### src/rtl/store_buffer.sv
// Store buffer: queues CPU stores as word-aligned, lane-encoded memory writes and drains them in order.
// Optional STBUF_SUBWORD_EN macro enables byte/half stores; otherwise only aligned word stores are legal.
module store_buffer #(
   parameter int DEPTH = 4
) (
   input  logic        clk,
   input  logic        rst,
   input  logic        st_valid,
   output logic        st_ready,
   input  logic [31:0] st_addr,
   input  logic [31:0] st_data,
   input  logic [1:0]  st_size,
   output logic        mem_req,
   input  logic        mem_ack,
   output logic [31:0] mem_addr,
   output logic [31:0] mem_wdata,
   output logic [3:0]  mem_wstrb,
   output logic [4:0]  count,
   output logic        empty,
   output logic        err_misaligned
);

   localparam int PW = (DEPTH > 1) ? $clog2(DEPTH) : 1;

   logic [31:0]   addr_q  [DEPTH];
   logic [31:0]   wdata_q [DEPTH];
   logic [3:0]    strb_q  [DEPTH];
   logic [PW-1:0] wr_ptr_q, wr_ptr_d;
   logic [PW-1:0] rd_ptr_q, rd_ptr_d;
   logic [4:0]    count_q, count_d;
   logic          err_q, err_d;

   logic          legal;
   logic [31:0]   enc_wdata;
   logic [3:0]    enc_strb;
   logic          accept, push, pop;

   // Legality check and byte-lane encoding of the incoming store
   always_comb begin
      legal     = 1'b0;
      enc_wdata = st_data;
      enc_strb  = 4'b1111;
      case (st_size)
         2'b10: legal = (st_addr[1:0] == 2'b00);
`ifdef STBUF_SUBWORD_EN
         2'b00: begin
            legal     = 1'b1;
            enc_wdata = {4{st_data[7:0]}};
            enc_strb  = 4'b0001 << st_addr[1:0];
         end
         2'b01: begin
            legal     = ~st_addr[0];
            enc_wdata = {2{st_data[15:0]}};
            enc_strb  = st_addr[1] ? 4'b1100 : 4'b0011;
         end
`endif
         default: legal = 1'b0;
      endcase
   end

   assign st_ready = (count_q < 5'(DEPTH));
   assign empty    = (count_q == 5'd0);
   assign mem_req  = ~empty;
   assign count    = count_q;
   assign err_misaligned = err_q;

   assign accept = st_valid && st_ready;
   assign push   = accept && legal;
   assign pop    = mem_req && mem_ack;

   // Stale entries remain in the array after a pop, so gate the head view
   assign mem_addr  = empty ? 32'd0 : addr_q[rd_ptr_q];
   assign mem_wdata = empty ? 32'd0 : wdata_q[rd_ptr_q];
   assign mem_wstrb = empty ? 4'd0  : strb_q[rd_ptr_q];

   always_comb begin
      wr_ptr_d = push ? wr_ptr_q + PW'(1) : wr_ptr_q;
      rd_ptr_d = pop  ? rd_ptr_q + PW'(1) : rd_ptr_q;
      count_d  = count_q + {4'd0, push} - {4'd0, pop};
      err_d    = accept && !legal;
   end

   always_ff @(posedge clk) begin
      if (rst) begin
         wr_ptr_q <= '0;
         rd_ptr_q <= '0;
         count_q  <= '0;
         err_q    <= 1'b0;
         for (int i = 0; i < DEPTH; i++) begin
            addr_q[i]  <= '0;
            wdata_q[i] <= '0;
            strb_q[i]  <= '0;
         end
      end else begin
         wr_ptr_q <= wr_ptr_d;
         rd_ptr_q <= rd_ptr_d;
         count_q  <= count_d;
         err_q    <= err_d;
         if (push) begin
            addr_q[wr_ptr_q]  <= {st_addr[31:2], 2'b00};
            wdata_q[wr_ptr_q] <= enc_wdata;
            strb_q[wr_ptr_q]  <= enc_strb;
         end
      end
   end

endmodule

### config.mk
export PLATFORM = asap7
export DESIGN_NAME = store_buffer
export DESIGN_NICKNAME = d
export VERILOG_FILES = /design/src/rtl/store_buffer.sv
export SDC_FILE = /design/constraint.sdc
export NUM_CORES = 1
export LEC_CHECK = 0
export ABC_CLOCK_PERIOD_IN_PS = 655
export BUFFER_PORTS_ARGS = -buffer_cell BUFx2_ASAP7_75t_R
export CAP_MARGIN = 40
export CORE_MARGIN = 1
export CORE_UTILIZATION = 40
export CORNER = WC
export CTS_CLUSTER_DIAMETER = 50
export DETAILED_ROUTE_END_ITERATION = 12
export HOLD_SLACK_MARGIN = 8.0
export SLEW_MARGIN = 20
export SYNTH_ARGS = -nofsm -noshare
export SYNTH_HDL_FRONTEND = slang
export SYNTH_SLANG_ARGS = --single-unit
export TNS_END_PERCENT = 1
### constraint.sdc
# times in ps, capacitances in fF
create_clock -name clk -period 655 [get_ports clk]
set_clock_uncertainty 10 [all_clocks]
set_input_delay 131 -clock clk [delete_from_list [all_inputs] [get_ports clk]]
set_output_delay 131 -clock clk [all_outputs]
set_load 1 [all_outputs]
* Word-level counts from Yosys, hierarchy flattened
Memory sizes are Yosys's and may differ from the RTL's. A register that Yosys moved wholly into a read port is not among the register bits.
Index checks and enable logic that the tools add are counted.
** Storage, ports and cells
- Bits in writable memories :: 264
- Memories kept :: 3
- Output and inout bits :: 77
- Logic and storage cells :: 48
- Flip-flop bits (word level) :: 10
- Bits of input ports :: 70
** Memories
- wdata_q :: words 4, width 32, read ports 1, clocked after Yosys merged registers in 1, write ports 4, RTL line 26 : logic [31:0] wdata_q [DEPTH];
- addr_q :: words 4, width 30, read ports 1, clocked after Yosys merged registers in 1, write ports 4, RTL line 25 : logic [31:0] addr_q [DEPTH];
- strb_q :: words 4, width 4, read ports 1, clocked after Yosys merged registers in 1, write ports 4, RTL line 27 : logic [3:0] strb_q [DEPTH];
** Operators by class
- Bitwise gates (word level) :: 1
- Magnitude comparators :: 1
- Reduce and logical (&&, ||, !) cells :: 10
- Multiplexer cells :: 24
- Add/subtract/negate cells :: 4
- Equality and inequality tests :: 1
** Operators with widths (count)
- 2-to-1 mux 32 bit :: 3
- OR reduction 32 bit :: 1
- 2-to-1 mux 30 bit :: 1
- OR reduction 30 bit :: 1
- 2-to-1 mux 2 bit :: 9
- 2-to-1 mux 1 bit :: 9
- 2-to-1 mux 4 bit :: 2
- adder 5 x 1 -> 5 bit :: 1
- zero test 5 bit :: 1
- less-than comparator 5 x 3 -> 1 bit, second input constant :: 1
- subtractor 5 x 1 -> 5 bit :: 1
- adder 2 x 1 -> 2 bit, second input constant :: 2
- logical AND 1 bit :: 4
- OR reduction 4 bit :: 1
- equality test 2 bit, second input constant :: 1
- zero test 2 bit :: 1
- zero test 1 bit :: 1
- NOT 1 bit :: 1

* Longest topological paths before layout
- Depth after elaboration :: 8
- Mapped depth :: 11
- Mapped depth without buffers :: 8

* Least setup slack after synthesis
No wires, ideal clock.
- Path type :: input-to-reg
- Start :: in st_addr[0]
- End :: reg count_q[2] (netlist: count[2])
- Stages on the path :: 10
- Data arrival time :: 572.5 ps
- Slack :: 44.4 ps
- Buffers on the path :: 2
- Data required time :: 616.8 ps
- Cells stage by stage :: OR2x2 OR5x1 BUFx3 BUFx2 AND3x1 OA21x2 FAx1 XNOR2x2 XNOR2x2 AND2x2
** On the way
- Longest elaborated chain between the ends :: 5
** RTL lines
- start, declared :: RTL line 10 : input logic [31:0] st_addr,
- zero test 2 bit :: RTL line 44 : 2'b10: legal = (st_addr[1:0] == 2'b00);
- 2-to-1 mux 1 bit :: RTL line 43 : case (st_size)
- logical AND 1 bit :: RTL line 68 : assign push = accept && legal;
- adder 5 x 1 -> 5 bit :: RTL line 79 : count_d = count_q + {4'd0, push} - {4'd0, pop};
- subtractor 5 x 1 -> 5 bit :: RTL line 79
- end signal, assigned :: RTL line 97 : count_q <= count_d;
- end, declared :: RTL line 30 : logic [4:0] count_q, count_d;
Every way passes these cells.
A chain may end at the register's enable or synchronous reset.

==> reports/metrics.cfg <==
[synthesis]
synth.distinct_cells=27
avgSynthCellArea_um2=0.131
synth_area_leaders=DFFHQNx1 39%, AOI211x1 11%, OA211x2 7.5%
yosys_warnings=1
ys_ff_latch=264
synth.top_cell.area_share_pct=39.4
syn_area_um2=195
ys.flop_type=DFFHQNx1
synthArstFlopShare_pct=0
synth_area_leader_cell=DFFHQNx1
syn_inst=1490
synth-seq-area-share_pct=39.4

[cells_and_area]
n_antenna_cell=0
syn_to_final_growth_pct=5.43
nNetsFinal=1549
drive_gt1_share_pct=32.9
final_common_cell=DFFHQNx1
final_util_pct=42.7
layout_common_cells=261 x DFFHQNx1, 155 x BUFx2, 142 x INVx1

[worst_hold_path]
min_path_cells=2
hold_path.class=primary input to flip-flop
hp-start=st_addr[14]

[power]
max-vdd-ir-drop_uv=2210
finalPower_uw=936
power_density_mw_per_mm2=4550
p_leak_uw=2.80

[drt]
wl_per_cell_um=2.70
vias=13589
initialDrtViolationCount=374
ant_nets=0
drcViolationCount=0
wirelength_um=4460
vias_per_cell=8.24
drtPass1Iterations=4

[grt]
grt_overflow=0
grt_usage_pct=8.99
grt_pass1_vias=12238
grt_start_max_net_pins=76
grt_pass1_wl_um=6760

[placement]
gp_congestion=0.530
portBuffers=144
hpwl_um=2600
dpl_worst_slack_ps=48.4

[timing]
tns_ps=0
fmax_ghz=1.54
fin_crit_ps=649
slew_viol_final=0
tightest_slew_ps=236
setup_ws_ps=5.75
setup_violations=0
final-hold-violation-count=0
holdWs_ps=37.8
layout_worst_path_cycle_share_pct=99.1
slew_headroom_pct=26.2
grt_setup_unrepaired=yes

[floorplanning]
core_area_um2=482
row_count=81
start_util_pct=40.5
ios=147
dieWidth_um=24.1
die_area_um2=581
die_h_um=24.1

[critical_path]
cp_max_fo=38
reg2reg_depth=7
endpoint_kind=output pin
critical_path_depth=5
rr_startpoint=count[2]
cp_slowest_cell=DFFHQNx3
path_buf_inv=3
slowest_delay_ps=118
worstPathCellList=BUFx6f, BUFx10, OA211x2, OA21x2, BUFx2
start_kind=flip-flop
cp.arrival_ps=508
worstPathRequired_ps=514
cp_top_family=buffers and inverters
critical_path_class=flip-flop to output pin

[clock_tree]
numCtsBuffers=17
cts.clk_slew.worst_paths_ps=23
cts.sinks=264
cts_max_path_buffers=3
clk_latency_ps=121
clockRootBuffer=BUFx8
htreeDepth=1
cts_tree=built

[run_status]
status=complete, no violations

[flow_run]
maxCapViolations=0

[worst register-to-register path, stage delays in order (launching register included)]
cell and delay (ps):
DFFHQNx2 95, BUFx2 48, NAND3x2 20, OR5x1 81
BUFx5 62, OR3x2 124, BUFx6f 70, AO32x1 63
[what timing repair did]
action,CTS,global route
pin swaps,0,27
hold buffers,0,0
gates resized for setup,12,7
setup buffers,2,4
setup endpoints to repair,67,66
[cell type report]
class	count	area, µm²
clock buffers	27	7.46
clock inverters	2	0.146
fillers	2379	276
inverters	145	6.43
multi-input cells	863	94.8
flip-flops and latches	264	77.0
well taps	162	4.72
tie cells	2	0.0875
repair buffers	185	15.2
[cell usage after synthesis (all sizes together), types with 2 or more instances]
library cell / number
AND2: 8
AND3: 7
OA211: 126
BUF: 217
AND5: 3
OAI21: 3
AO21: 128
NOR2: 66
OR3: 67
NAND2: 128
AOI21: 2
AOI211: 124
XNOR2: 3
AND4: 3
OA21: 128
INV: 145
AO32: 62
DFFHQN: 264
[kinds of logic after synthesis]
group / after synthesis / synth area share, %
fa+ha+maj: 1 / 0.105
simple gates: 285 / 13.0
buf+inv: 362 / 12.1
flops: 264 / 39.4
xor+xnor: 4 / 0.328
other cells: 1 / 0.0224
compound gates: 573 / 35.1
[final timing paths]
check                                       to  slack (ps)
worst max register to register  wdata_q[3][20]          71
worst min register to register   wdata_q[3][0]          89
worst min-delay path             addr_q[3][12]          38
worst max-delay path              mem_addr[14]           6
[per-layer routing]
metal	track usage (%)	vias up	routed length [µm]	share of wire (%)
M1	-	5126	-	-
M2	22.4	7671	1870	42
M3	17.8	696	2100	47
M4	2.26	96	390	8.8
M5	1.47	0	91	2.0
M6	0	0	0	0
M7	0	-	0	0
[where the power goes]
| part | total (µW) | switching, µW | internal, µW |
|---|---|---|---|
| logic | 218 | 126 | 90.3 |
| registers | 393 | 4.78 | 387 |
| clock network | 325 | 135 | 190 |
[flip-flops by register name, summed over array words and instances, names as in the netlist, named ones only]
name / flops
rd_ptr_q: 2
wr_ptr_q: 2
err_misaligned: 1
count: 5
wdata_q: 128
strb_q: 4
addr_q: 120
[metrics by stage]
step                      cells  instance area (µm²)
after CTS                  1646                  205
after floorplan            1491                  195
final                      1650                  206
after global placement     1615                  197
after global routing       1650                  206
after detailed placement   1615                  197
(Power assumes the default switching activity.)
